<file path="config.mk">
export PLATFORM = ihp-sg13g2
export DESIGN_NAME = fetch_unit
export DESIGN_NICKNAME = d
export VERILOG_FILES = /design/src/rtl/fetch_unit.sv
export SDC_FILE = /design/constraint.sdc
export NUM_CORES = 1
export LEC_CHECK = 0
export ABC_AREA = 0
export BUFFER_PORTS_ARGS = -buffer_cell sg13g2_buf_4
export CAP_MARGIN = 10
export CORE_AREA = 18 18 221 224
export CTS_BUF_LIST = sg13g2_buf_4 sg13g2_buf_8 sg13g2_buf_16
export DETAILED_ROUTE_END_ITERATION = 6
export DIE_AREA = 0 0 239 242
export PLACE_DENSITY = 0.8
export SYNTH_ARGS = -nofsm -noshare
export SYNTH_HDL_FRONTEND = slang
export SYNTH_SLANG_ARGS = --single-unit
</file>
<file path="constraint.sdc">
create_clock -name clk -period 2.9 [get_ports clk]
set_input_delay 0.58 -clock clk [delete_from_list [all_inputs] [get_ports clk]]
set_output_delay 0.58 -clock clk [all_outputs]
set_load 0.01 [all_outputs]
</file>
<file path="src/rtl/fetch_unit.sv">
// Instruction fetch: sequential PC generation, credit-limited imem requests,
// in-order response FIFO feeding decode, redirect flush with stale-response drop.
module fetch_unit #(
    parameter logic [31:0] RESET_PC = 32'h0000_0000,
    parameter int          DEPTH    = 2
) (
    input  logic        clk,
    input  logic        rst,
    output logic        imem_req_valid,
    input  logic        imem_req_ready,
    output logic [31:0] imem_req_addr,
    input  logic        imem_resp_valid,
    input  logic [31:0] imem_resp_data,
    input  logic        redirect_valid,
    input  logic [31:0] redirect_pc,
    input  logic        id_stall,
    output logic        id_valid,
    output logic [31:0] id_inst,
    output logic [31:0] id_pc
);
    localparam int AW = $clog2(DEPTH);
    localparam int CW = AW + 1;
    localparam logic [CW:0] DEPTH_C = DEPTH[CW:0];

    logic [31:0]   pc;
    logic [31:0]   fifo_pc   [DEPTH];
    logic [31:0]   fifo_inst [DEPTH];
    logic [31:0]   tag_q     [DEPTH];
    logic [AW-1:0] rd_ptr, wr_ptr, tag_rd, tag_wr;
    logic [CW-1:0] count, outstanding, drop;
    logic [CW:0]   occ;
    logic          accept, pop, push, resp_drop;
    logic          unused_pc_bits;

    assign unused_pc_bits = ^redirect_pc[1:0];

    assign id_valid = (count != '0);
    assign id_pc    = id_valid ? fifo_pc[rd_ptr]   : 32'h0;
    assign id_inst  = id_valid ? fifo_inst[rd_ptr] : 32'h0000_0013;
    assign pop      = id_valid && !id_stall;

    // Credit: every in-flight or buffered word owns a FIFO slot, so pushes never overflow.
    assign occ = {1'b0, outstanding} + {1'b0, drop} + {1'b0, count} - {{CW{1'b0}}, pop};
    assign imem_req_valid = !rst && (occ < DEPTH_C);
    assign imem_req_addr  = pc;
    assign accept         = imem_req_valid && imem_req_ready;

    assign resp_drop = (drop != '0);
    assign push      = imem_resp_valid && !resp_drop && !redirect_valid;

    always_ff @(posedge clk) begin
        if (rst) begin
            pc          <= RESET_PC;
            count       <= '0;
            outstanding <= '0;
            drop        <= '0;
            rd_ptr      <= '0;
            wr_ptr      <= '0;
            tag_rd      <= '0;
            tag_wr      <= '0;
        end else if (redirect_valid) begin
            // Everything live becomes stale, including a request accepted this cycle.
            pc          <= {redirect_pc[31:2], 2'b00};
            count       <= '0;
            outstanding <= '0;
            drop        <= drop + outstanding + CW'(accept) - CW'(imem_resp_valid);
            rd_ptr      <= '0;
            wr_ptr      <= '0;
            tag_rd      <= '0;
            tag_wr      <= '0;
        end else begin
            if (accept) begin
                pc     <= pc + 32'd4;
                tag_wr <= tag_wr + AW'(1);
            end
            if (push) begin
                wr_ptr <= wr_ptr + AW'(1);
                tag_rd <= tag_rd + AW'(1);
            end
            if (pop)
                rd_ptr <= rd_ptr + AW'(1);
            count       <= count + CW'(push) - CW'(pop);
            outstanding <= outstanding + CW'(accept) - CW'(push);
            drop        <= drop - CW'(imem_resp_valid && resp_drop);
        end
    end

    always_ff @(posedge clk) begin
        if (!rst && !redirect_valid) begin
            if (accept)
                tag_q[tag_wr] <= pc;
            if (push) begin
                fifo_pc[wr_ptr]   <= tag_q[tag_rd];
                fifo_inst[wr_ptr] <= imem_resp_data;
            end
        end
    end
endmodule

</file>
; ---- Word level (Yosys, flattened, before mapping)
; Memories as Yosys holds them, arrays and structs flattened. A register that Yosys moved wholly into a read port is not among the register bits.
; Index checks and enable logic that the tools add are counted.
[word_totals]
register_bits = 42
ram_bits = 192
input_bits = 70
out_inout_bits = 98
elab_cells = 61
n_memories = 3
[op_classes]
n_addsub = 16
order_cmp = 1
mux = 17
n_reduce_logical = 15
[mem_list]
columns = memory, words, word_bits, read_ports, rd_ports_with_merged_regs, write_ports, line_no
row1 = fifo_inst, 2, 32, 1, 1, 1, 27  ; logic [31:0] fifo_inst [DEPTH];
row2 = fifo_pc, 2, 32, 1, 1, 1, 26  ; logic [31:0] fifo_pc [DEPTH];
row3 = tag_q, 2, 32, 1, 1, 1, 28  ; logic [31:0] tag_q [DEPTH];
[ops]
columns = cell, count
row1 = 32-bit 2-to-1 mux, 4
row2 = "32-bit by 3-bit adder with 32-bit output, second input constant", 1
row3 = 1-bit 2-to-1 mux, 12
row4 = 2-bit by 1-bit subtractor with 2-bit output, 4
row5 = 1-bit logical AND, 7
row6 = 2-bit by 1-bit adder with 2-bit output, 3
row7 = 2-bit nonzero test, 3
row8 = "1-bit adder, second input constant", 4
row9 = 1-bit zero test, 4
row10 = 2-bit by 2-bit adder with 3-bit output, 1
row11 = 3-bit by 2-bit adder with 3-bit output, 1
row12 = "3-bit by 2-bit less-than comparator with 1-bit output, second input constant", 1
row13 = 3-bit by 1-bit subtractor with 3-bit output, 1
row14 = 2-bit adder, 1
row15 = 2-bit 2-to-1 mux, 1
row16 = 2-bit OR reduction, 1

; ---- Longest topological paths before layout
; Gate-level depths: netlist (run 1).
[depth]
word_depth = 9
ltp_mapped = 13
ltp_nobuf = 8

; ---- Least setup slack after synthesis (run 1)
; No wires, ideal clock.
[synth_path]
path_kind = in2reg
start = in id_stall
end = mem tag_q[0][10]
setup_ns = 0.122
arrival_ns = 1.840
t_required_ns = 2.778
slack_ns = 0.938
stages = 9
n_path_buf = 2
path_cell_list = buf_16 > nor2_2 > mux2_2 > xnor2_1 > nand3b_1 > and2_2 > nor4_2 > buf_8 > mux2_1
[synth_via]
elab_chain_cells = 9
[synth_rtl]
columns = element, line_no
row1 = "start, declared", 16  ; input logic id_stall,
row2 = 1-bit zero test, 40  ; assign pop = id_valid && !id_stall;
row3 = 1-bit logical AND, 40
row4 = 3-bit by 1-bit subtractor with 3-bit output, 43  ; assign occ = {1'b0, outstanding} + {1'b0, drop} + {1'b0, count} - {{CW{1'b0}}, pop};
row5 = 3-bit by 2-bit less-than comparator with 1-bit output, 44  ; assign imem_req_valid = !rst && (occ < DEPTH_C);
row6 = 1-bit logical AND, 44
row7 = 1-bit logical AND, 46  ; assign accept = imem_req_valid && imem_req_ready;
row8 = 1-bit 2-to-1 mux, 90  ; if (accept)
row9 = 1-bit 2-to-1 mux, 89  ; if (!rst && !redirect_valid) begin
row10 = 1-bit 2-to-1 mux (implied by the code), 91  ; tag_q[tag_wr] <= pc;
row11 = "end, declared", 28
; No other way between the ends.

; ---- Worst setup path after layout (run 1)
[layout_path]
start = in id_stall
end = out imem_req_valid
[layout_via]
elab_chain_cells = 5
[layout_rtl]
columns = element, line_no
row1 = 1-bit zero test, 40
row2 = 1-bit logical AND, 40
row3 = 3-bit by 1-bit subtractor with 3-bit output, 43
row4 = 3-bit by 2-bit less-than comparator with 1-bit output, 44
row5 = 1-bit logical AND, 44
row6 = "end, declared", 9  ; output logic imem_req_valid,
; No other way between the ends.

==> metrics.md, run 1 <==
| Metric | Value |
|---|---|
| Outcome | `finished, final reports clean` |
| Worst slew pin tran | `418.4 ps` |
| Placed cell area | `23960 sq um` |
| Vias per cell | `5.482` |
| Hold path endpoint | `fifo_pc[1][18]` |
| Mean area per synthesized cell | `18.64 sq um` |
| Cells on Worst Hold Path | `2` |
| Worst-path clk slew | `20 ps` |
| Chip height | `242 microns` |
| Setup Crit Path Kind | `in2out` |
| Yosys cell types | `41` |
| Tot GR Track Use | `8.601%` |
| Hold Fails Final Rpt | `0` |
| Switching part of the total | `19.17%` |
| Vias post-DR | `8360` |
| Switching power | `0.001955 W` |
| First-pass GRT wire length | `59.23 mm` |
| Critical R2R Launch | `drop[1]` |
| Vias in the first global route | `8849` |
| Logic pwr share | `14.7%` |
| Synth-to-Final Area Change | `26.94%` |
| Share of cells above drive strength 1 | `14.82%` |
| Clk buf depth | `3` |
| Max VDD drop | `0.008227 V` |
| Antenna violations before repair | `0` |
| FF-to-FF setup slack | `800 ps` |
| Root Buffer | `buf_8` |
| Filler Cell Count | `2040` |
| Area occupied by multi-input gates | `8003 sq um` |
| Max Cap Violations | `0` |
| Worst min-delay path startpoint | `fifo_pc[1][18]` |
| Hold Path Class | `reg2reg` |
| Most used cell, CP | `buf_4` |
| CP max stage delay | `200 ps` |
| Internal Power | `0.008242 W` |
| CTS tree | `done` |
| Die ar. | `57840 sq um` |
| Post-layout util | `62.08%` |
| Sequential cell area | `11070 sq um` |
| Drt pass-1 iters | `4` |
| Seq/Total Area, Yosys | `54.76%` |
| Endpoints failing setup | `0` |
| Final wirelength | `37.60 mm` |
| Fin area | `25670 sq um` |
| Buf/Inv on CP | `3` |
| RD Place Congestion | `0.5350` |
| Setup tns final | `0 ps` |
| Initial Util | `48.90%` |
| Post-cts repair resize count | `0` |
| Latest clock arrival within the worst-skew pair | `290 ps` |
| CP Launch Type | `input pin` |
| Antenna-violating nets left | `0` |
| Clk sinks | `226` |
| R2R cell count | `9` |
| Hold Buf Count CTS | `0` |
| Grt ovf | `0` |
| Clk pwr share | `27.4%` |
| Max-fanout violation count | `0` |
| CP max FO | `8` |
| Post-Syn Instances | `1085` |
| Core area | `41350 sq um` |
| Top Ports | `168` |
| Port Buffers | `161` |
| Final HPWL DP | `29.18 mm` |
| Residual DRC | `0` |
| Cell Pwr Density | `397.4 nW/um^2` |
| Row count | `54` |
| Die X | `239 microns` |
| Setup crit end kind | `output port` |
| Clock Skew | `5.500 ps` |
| # nets final | `1593` |
| Initial detailed-routing violation count | `397` |
| CP delay by family, top | `simple AND/OR/NAND/NOR gates` |
| Post-DR wirelength/cell | `24.65 microns` |
| Most frequent cells in the layout | `dfrbpq_1, tiehi, buf_4, a21oi_1, mux2_1` |
| Critical R2R Capture | `tag_q[1][7]` |
| Area of the mapped netlist | `20220 sq um` |
| Flop pwr share | `57.9%` |
| Largest net degree at the start of global routing | `9` |
| Setup bufs post-CTS | `0` |
| Worst-path cell chain | `buf_4 > buf_1 > nand2b_1 > a22oi_1 > nand3_1 > nand3b_1 > and2_2 > nor2_1 > buf_4` |
| CTS H-tree depth | `3` |
| Leak pwr | `1163 nW` |
| Well Taps | `0` |
| Tmin final | `2284 ps` |
| Cts bufs inserted | `38` |
| Yosys reg bits | `226` |
| Crit path DAT | `1700 ps` |
| Slew HR | `83.32%` |
| Ys Warns | `1` |
| Highest Clock Rate | `437.8 MHz` |
| CP required | `2320 ps` |
| RSZ-0062 raised after global routing | `false` |
| Ant diodes | `0` |
| Final Cycle Share | `78.77%` |
| Final Max Tran Viols | `0` |
| CP max stage cell | `nand3_1` |
==> metal layers <==
layer	wire length (microns)	share of wire, %	track usage, %
Metal5	0	0	0
Metal4	719	1.9	0.07594
Metal3	17330	46	14.06
Metal2	19540	52	21.05
==> cells in the mapped netlist, drive strengths merged <==
cell type / number / area (sq um)
dfrbpq: 226 / 11070
a21oi: 149 / 1357
mux2: 129 / 2342
nand2: 108 / 791.1
buf: 99 / 1058
nand2b: 70 / 635.0
nor2: 62 / 453.6
o21ai: 61 / 553.4
nor2b: 43 / 393.7
nand3: 22 / 199.6
xor2: 18 / 261.3
inv: 13 / 72.58
nand4: 11 / 119.8
nor3: 11 / 107.0
a221oi: 10 / 145.2
and2: 10 / 94.35
xnor2: 10 / 145.2
and4: 6 / 87.09
nor4: 6 / 87.09
and3: 5 / 63.50
a22oi: 4 / 43.39
nand3b: 4 / 50.80
a21o: 2 / 25.40
or2: 2 / 18.14
or4: 2 / 29.03
tiehi: 1 / 7.258
tielo: 1 / 7.258
==> worst max-delay path by stage <==
| stage | start | endpoint | slack, ps | cells after the start |
|---|---|---|---|---|
| final | id_stall | imem_req_valid | 620 | 9 |
| after global routing | id_stall | imem_req_valid | 520 | 9 |
| after CTS | id_stall | imem_req_valid | 620 | 9 |
| after detailed placement | id_stall | tag_q[1][7] | 400 | 10 |
| after global placement | id_stall | tag_q[1][8] | 380 | 10 |
| after floorplan | id_stall | tag_q[0][10] | 940 | 9 |
==> cell families after synthesis <==
logic type                Yosys count  synth area share (%)
buffers and inverters             112                 5.590
DFF                               226                 54.76
muxes                             129                 11.58
other                               2               0.07179
and+or+nand+nor                   362                 15.48
xor gates and xnor gates           28                 2.010
AOI/OAI and AO/OA                 226                 10.51
==> stage by stage <==
stage	worst slack (ps)	std cells	total power, W	hold slack [ps]
after CTS	618.7	1525	0.01025	283.2
after floorplan	937.6	1313	0.006921	262.7
after global routing	523.6	1525	0.01060	298.7
after global placement	383.2	1483	0.007323	271.3
after detailed placement	396.8	1483	0.007417	276.0
final	615.8	1525	0.01020	278.4
==> area by class of cell <==
cell class,instances,area share [%]
timing repair buffer,269,12.24
multi-input combinational,745,31.18
clock buffer,42,6.659
sequential,226,43.14
inverter,13,0.2828
tie,230,6.504
==> state kept, by name, indices dropped and copies added (netlist names), named ones only <==
name	count
count	2
drop	2
fifo_inst	64
fifo_pc	60
imem_req_addr	30
outstanding	2
rd_ptr	1
tag_q	60
tag_rd	1
tag_wr	1
wr_ptr	1
==> worst min-delay path: cells and delay by family, from the launching register on <==
kind               cells  cell delay, ps
and+or+nand+nor        1              30
AOI/OAI and AO/OA      1              40
DFF                    1             170
==> power by group through the flow <==
stage	clock network [W]	registers [W]	logic, W
final	0.00280	0.00591	0.00150
after global routing	0.00294	0.00599	0.00167
after CTS	0.00283	0.00592	0.00150
after detailed placement	0	0.00594	0.00148
after global placement	0	0.00591	0.00142
after floorplan	0	0.00581	0.00111
(Power assumes the default switching activity.)
==> run 2, diff against run 1 <==
Settings changed: PLACE_DENSITY 0.8 to 0.83.
Clock period 2.9 ns to 1.95 ns, I/O delays scaled along.
==> run 2 against run 1 <==
- worst setup slack worse by 470 ps
- utilization increased by 0.80 points
- largest power group unchanged
- highest routed layer unchanged
- final area increased by 1.3%
- die area unchanged
- routed wire length increased by 2.9%
- power up 49%
- combinational power increased by 52%
- final cell count is 1.7% higher
==> metrics.md, run 2 (synthesized netlist as in run 1, its figures left out) <==
| Metric | Value |
|---|---|
| Vias in the first global route | `8954` |
| Metal4 wire length | `754 microns` |
| Max Cap Violations | `0` |
| CTS tree | `done` |
| Clk sinks | `226` |
| Row count | `54` |
| Drt pass-1 iters | `5` |
| Metal2 wire length | `20.52 mm` |
| Biggest regs | `fifo_inst x64, fifo_pc x60, tag_q x60` |
| Worst slew pin tran | `258.5 ps` |
| Slew HR | `89.69%` |
| Chip height | `242 microns` |
| Initial Util | `48.90%` |
| Setup crit end kind | `output port` |
| Final Cycle Share | `92.45%` |
| RD Place Congestion | `0.5451` |
| CP required | `1560 ps` |
| Clock Skew | `6.499 ps` |
| Tot GR Track Use | `8.802%` |
| Initial detailed-routing violation count | `410` |
| Antenna-violating nets left | `0` |
| Hold Fails Final Rpt | `0` |
| Residual DRC | `0` |
| Final Max Tran Viols | `0` |
| Wire length on Metal3 | `17.42 mm` |
| Worst-path clk slew | `30 ps` |
| Hold Buf Count CTS | `0` |
| Crit path DAT | `1410 ps` |
| Core area | `41350 sq um` |
| Hold Path Class | `in2reg` |
| Ant diodes | `0` |
| Cell Pwr Density | `585.6 nW/um^2` |
| Most flops, register | `fifo_inst` |
| Tmin final | `1803 ps` |
| CTS H-tree depth | `3` |
| Latest clock arrival within the worst-skew pair | `290 ps` |
| Outcome | `finished, final reports clean` |
| # nets final | `1619` |
| Filler Cell Count | `1958` |
| Die ar. | `57840 sq um` |
| Final HPWL DP | `30.56 mm` |
| FF-to-FF setup slack | `210 ps` |
| Total Power | `0.01522 W` |
| Well Taps | `0` |
| Max VDD drop | `0.03277 V` |
| First-pass GRT wire length | `60.55 mm` |
| RSZ-0062 raised after global routing | `false` |
| Synth-to-Final Area Change | `28.57%` |
| Placed cell area | `24270 sq um` |
| Fin area | `26000 sq um` |
| Cts bufs inserted | `38` |
| Grt ovf | `0` |
| Highest Clock Rate | `554.7 MHz` |
| Leak pwr | `1163 nW` |
| Endpoints failing setup | `0` |
| Post-Layout Cell Count | `1551` |
| Setup Crit Path Kind | `reg2out` |
| Most frequent cells in the layout | `tiehi, dfrbpq_1, buf_4, a21oi_1, mux2_1` |
| Vias per cell | `5.518` |
| Share of cells above drive strength 1 | `16.18%` |
| Largest register FFs | `64` |
| Die X | `239 microns` |
| Clk buf depth | `3` |
| Setup tns final | `0 ps` |
| Post-DR wirelength/cell | `24.95 microns` |
| Largest net degree at the start of global routing | `9` |
| Cell Count Post-Placement | `1509` |
| Top Ports | `168` |
| Antenna violations before repair | `0` |
| Most common cell after layout, fill and taps aside | `tiehi` |
| Max-fanout violation count | `0` |
| CP max FO | `7` |
| Port Buffers | `161` |
| Root Buffer | `buf_8` |
| Vias post-DR | `8559` |
| Final wirelength | `38.70 mm` |
| CP Launch Type | `flop` |
-- run 2: changes by cell type in the layout (fill, tap and decap cells not counted) --
| cell | before | now |
|---|---|---|
| nor2_1 | 61 | 60 |
| buf_1 | 100 | 105 |
| dfrbpq_1 | 226 | 225 |
| nor3_2 | 1 | 3 |
| dfrbpq_2 | 0 | 1 |
| nor3_1 | 10 | 8 |
| buf_4 | 162 | 164 |
| buf_8 | 9 | 14 |
| nor2_2 | 1 | 2 |
| buf_2 | 7 | 21 |
-- run 2: critical path, cell delays in order, from the launching register on --
cell	delay (ps)
dfrbpq_1	220
buf_1	140
nor2_2	140
buf_2	160
buf_1	160
inv_1	130
nand3_1	70
buf_4	100
-- run 2: stage by stage --
stage / setup slack [ps] / utilization (%) / hold slack, ps
finish: 147.2 / 62.88 / 280.2
CTS: 102.9 / 62.84 / 259.1
global route: 3.244 / 62.88 / 251.2
detailed placement: 45.06 / 58.69 / 276.2
floorplan: 177.6 / - / 262.7
global placement: 84.02 / 58.69 / 270.8
-- run 2: per-layer routing --
| metal | part of all wire (%) | GRT usage (%) | vias to the layer above |
|---|---|---|---|
| Metal1 | - | - | 4589 |
| Metal2 | 53 | 21.98 | 3813 |
| Metal3 | 45 | 14.11 | 157 |
| Metal4 | 1.9 | 0.007594 | 0 |
| Metal5 | 0 | 0 | - |
-- run 2: area by class of cell --
class | count | area, sq um | area share [%]
Tie cell | 230 | 1669 | 6.421
Timing Repair Buffer | 295 | 3451 | 13.27
Sequential cell | 226 | 11070 | 42.60
Clock buffer | 42 | 1709 | 6.575
Inverter | 13 | 72.58 | 0.2792
Multi-Input combinational cell | 745 | 8021 | 30.86
-- run 2: path summary, 6_finish.rpt --
path / startpoint / endpoint / cells past startpoint
worst max-delay path: count[1] / id_inst[1] / 7
worst min register to register: fifo_pc[1][10] / fifo_pc[1][10] / 2
worst max register to register: imem_req_addr[11] / imem_req_addr[21] / 9
worst min-delay path: redirect_pc[20] / imem_req_addr[20] / 3
-- run 2: timing repair --
action,CTS,global route
setup buffers,0,0
resized for setup,1,3
endpoints found under the setup margin,1,1
-- run 2: where the power goes --
part	switching (W)	internal (W)
sequential	0.000533	0.00826
combinational	0.00104	0.00124
clock	0.00136	0.00279
==> run 3, diff against run 2 <==
Settings changed: SETUP_SLACK_MARGIN set to 0.3.
==> run 3 against run 2 <==
- routed wire length increased by 0.83%
- combinational power increased by 7%
- first-iteration DRC count increased by 19%
- final cell count increased by 1.4%
- non-clock buffer count increased by 22
- final area increased by 3.2%
- highest routed layer unchanged
- utilization increased by 2.0 points
- power increased by 1.2%
- global-route usage decreased by 0.24 points
- largest cell class unchanged
==> metrics.md, run 3 (synthesized netlist as in run 1, its figures left out) <==
| Metric | Value |
|---|---|
| Critical R2R Launch | `outstanding[0]` |
| Synth-to-Final Area Change | `32.71%` |
| CP max stage cell | `mux2_2` |
| Clk buf depth | `3` |
| Tmin final | `1716 ps` |
| CP max stage delay | `220 ps` |
| Worst-path cell chain | `nor2_2 > mux2_2 > xor2_1 > nand3_1 > buf_2 > a21oi_2 > buf_8 > and2_2 > buf_8 > a21oi_2 > a221oi_1` |
| Fin area | `26830 sq um` |
| First-pass GRT wire length | `59.10 mm` |
| Residual DRC | `0` |
| Hold Fails Final Rpt | `0` |
| Clock Skew | `5.719 ps` |
| # nets final | `1641` |
| Crit path DAT | `1850 ps` |
| Critical R2R Capture | `imem_req_addr[21]` |
| Antenna-violating nets left | `0` |
| FF-to-FF setup slack | `230 ps` |
| CP delay by family, top | `compound AO/OA/AOI/OAI gates` |
| Highest Clock Rate | `582.7 MHz` |
| CP max FO | `7` |
| Cell Pwr Density | `574.2 nW/um^2` |
| CP Depth | `11` |
| Final Cycle Share | `88.00%` |
| Die X | `239 microns` |
| Largest net degree at the start of global routing | `9` |
| Grt ovf | `0` |
| Hold Path Class | `reg2reg` |
| Worst-path clk slew | `30 ps` |
| CP Launch Type | `flop` |
| Vias post-DR | `8620` |
| Final wirelength | `39.02 mm` |
| Biggest regs | `fifo_inst x64, fifo_pc x60, tag_q x60` |
| Post-DR wirelength/cell | `24.81 microns` |
| Setup tns final | `0 ps` |
| RSZ-0062 raised after global routing | `true` |
| Core area | `41350 sq um` |
| Initial Util | `48.90%` |
| Drt pass-1 iters | `4` |
| GRT Max-Usage Layer | `Metal2` |
| Outcome | `finished, final reports clean` |
| Antenna violations before repair | `0` |
| Hold path endpoint | `fifo_pc[1][13]` |
| Leak pwr | `1131 nW` |
| Port Buffers | `161` |
| Largest register FFs | `64` |
| Sequential cell area | `11090 sq um` |
| Top Ports | `168` |
| Max Cap Violations | `0` |
| CP required | `2080 ps` |
| Cts bufs inserted | `38` |
| RD Place Congestion | `0.5350` |
| Setup crit end kind | `flop` |
| Cells on Worst Hold Path | `2` |
| R2R cell count | `11` |
| Tot GR Track Use | `8.566%` |
| Share of cells above drive strength 1 | `20.03%` |
| Metal4 usage | `0.06835%` |
| Latest clock arrival within the worst-skew pair | `290 ps` |
| Slew HR | `87.48%` |
| Worst min-delay path startpoint | `fifo_pc[1][13]` |
| Final HPWL DP | `29.20 mm` |
| Well Taps | `0` |
| WHS | `281.2 ps` |
| Filler Cell Count | `1908` |
| Routing usage on Metal3 | `13.97%` |
| Most common cell after layout, fill and taps aside | `tiehi` |
| Chip height | `242 microns` |
| Die ar. | `57840 sq um` |
| Final Max Tran Viols | `0` |
| Ant diodes | `0` |
| Placed cell area | `24280 sq um` |
| Root Buffer | `buf_8` |
| GRT Metal2 Usage | `21.01%` |
| Clk sinks | `226` |
| CTS H-tree depth | `3` |
| Max VDD drop | `0.01831 V` |
| Vias per cell | `5.480` |
| Initial detailed-routing violation count | `488` |
| Row count | `54` |
| Buf/Inv on CP | `3` |
| Area occupied by multi-input gates | `8148 sq um` |
| Most flops, register | `fifo_inst` |
| Endpoints failing setup | `0` |
| CTS tree | `done` |
| Vias in the first global route | `8743` |
| Max-fanout violation count | `0` |
| Setup Crit Path Kind | `reg2reg` |
| Most frequent cells in the layout | `tiehi, dfrbpq_1, buf_4, a21oi_1, mux2_1` |
| Worst slew pin tran | `313.8 ps` |
[run 3: cell types whose count changed in the layout (fill, tap and decap cells not counted), moves of 6 or more]
cell / before / now
dfrbpq_2: 1 / 12
a21oi_1: 148 / 133
dfrbpq_1: 225 / 214
a21oi_2: 1 / 16
buf_1: 105 / 99
buf_8: 14 / 25
buf_16: 33 / 41
[run 3: how the worst max path moves through the flow]
stage                               from           endpoint  slack (ps)
after global routing      outstanding[0]            drop[1]         120
after floorplan                 id_stall       tag_q[0][10]         220
final                     outstanding[0]  imem_req_addr[21]         230
after global placement          id_stall        tag_q[0][8]         100
after detailed placement        id_stall  imem_req_addr[21]          40
after CTS                       count[1]         id_inst[1]         250
[run 3: timing repair]
action / CTS / global route
hold buffers: 0 / 0
pin swaps: 7 / 14
cloned: 0 / 0
resized for setup: 30 / 67
setup buffers: 14 / 17
setup endpoints to repair: 87 / 130
[run 3: where the power goes]
part	switching, W	internal (W)	total, W
clock	0.00137	0.00279	0.00416
combinational	0.00109	0.00136	0.00245
sequential	0.000528	0.00827	0.00879
total	0.00299	0.0124	0.0154
[run 3: worst register-to-register path: cells and delay by family (launching register included)]
family | cells | stage delay (ps)
compound gates | 3 | 360
xor+xnor | 1 | 110
buf+inv | 3 | 320
flops | 1 | 210
mux | 1 | 220
simple gates | 3 | 340
[run 3: stage by stage]
step | util [%] | setup slack, ps | cells | power, W
after floorplan | - | 219.1 | 1313 | 0.01030
after global placement | 58.73 | 103.1 | 1500 | 0.01094
after detailed placement | 58.73 | 41.40 | 1500 | 0.01108
after CTS | 63.36 | 251.8 | 1556 | 0.01533
after global routing | 64.90 | 123.1 | 1573 | 0.01600
final | 64.90 | 234.0 | 1573 | 0.01541
[run 3: cell type report]
type	instances	share of cell area [%]
Clock buffer	42	6.370
Tie cell	230	6.221
Sequential cell	226	41.34
Inverter	13	0.2772
Multi-Input combinational cell	745	30.37
Timing Repair Buffer	317	15.42
[run 3: metal layers]
metal	wire, microns	share of wire (%)	vias to the layer above
Metal1	-	-	4642
Metal2	20650	53	3822
Metal3	17590	45	156
Metal4	774	2.0	0
Metal5	0	0	-
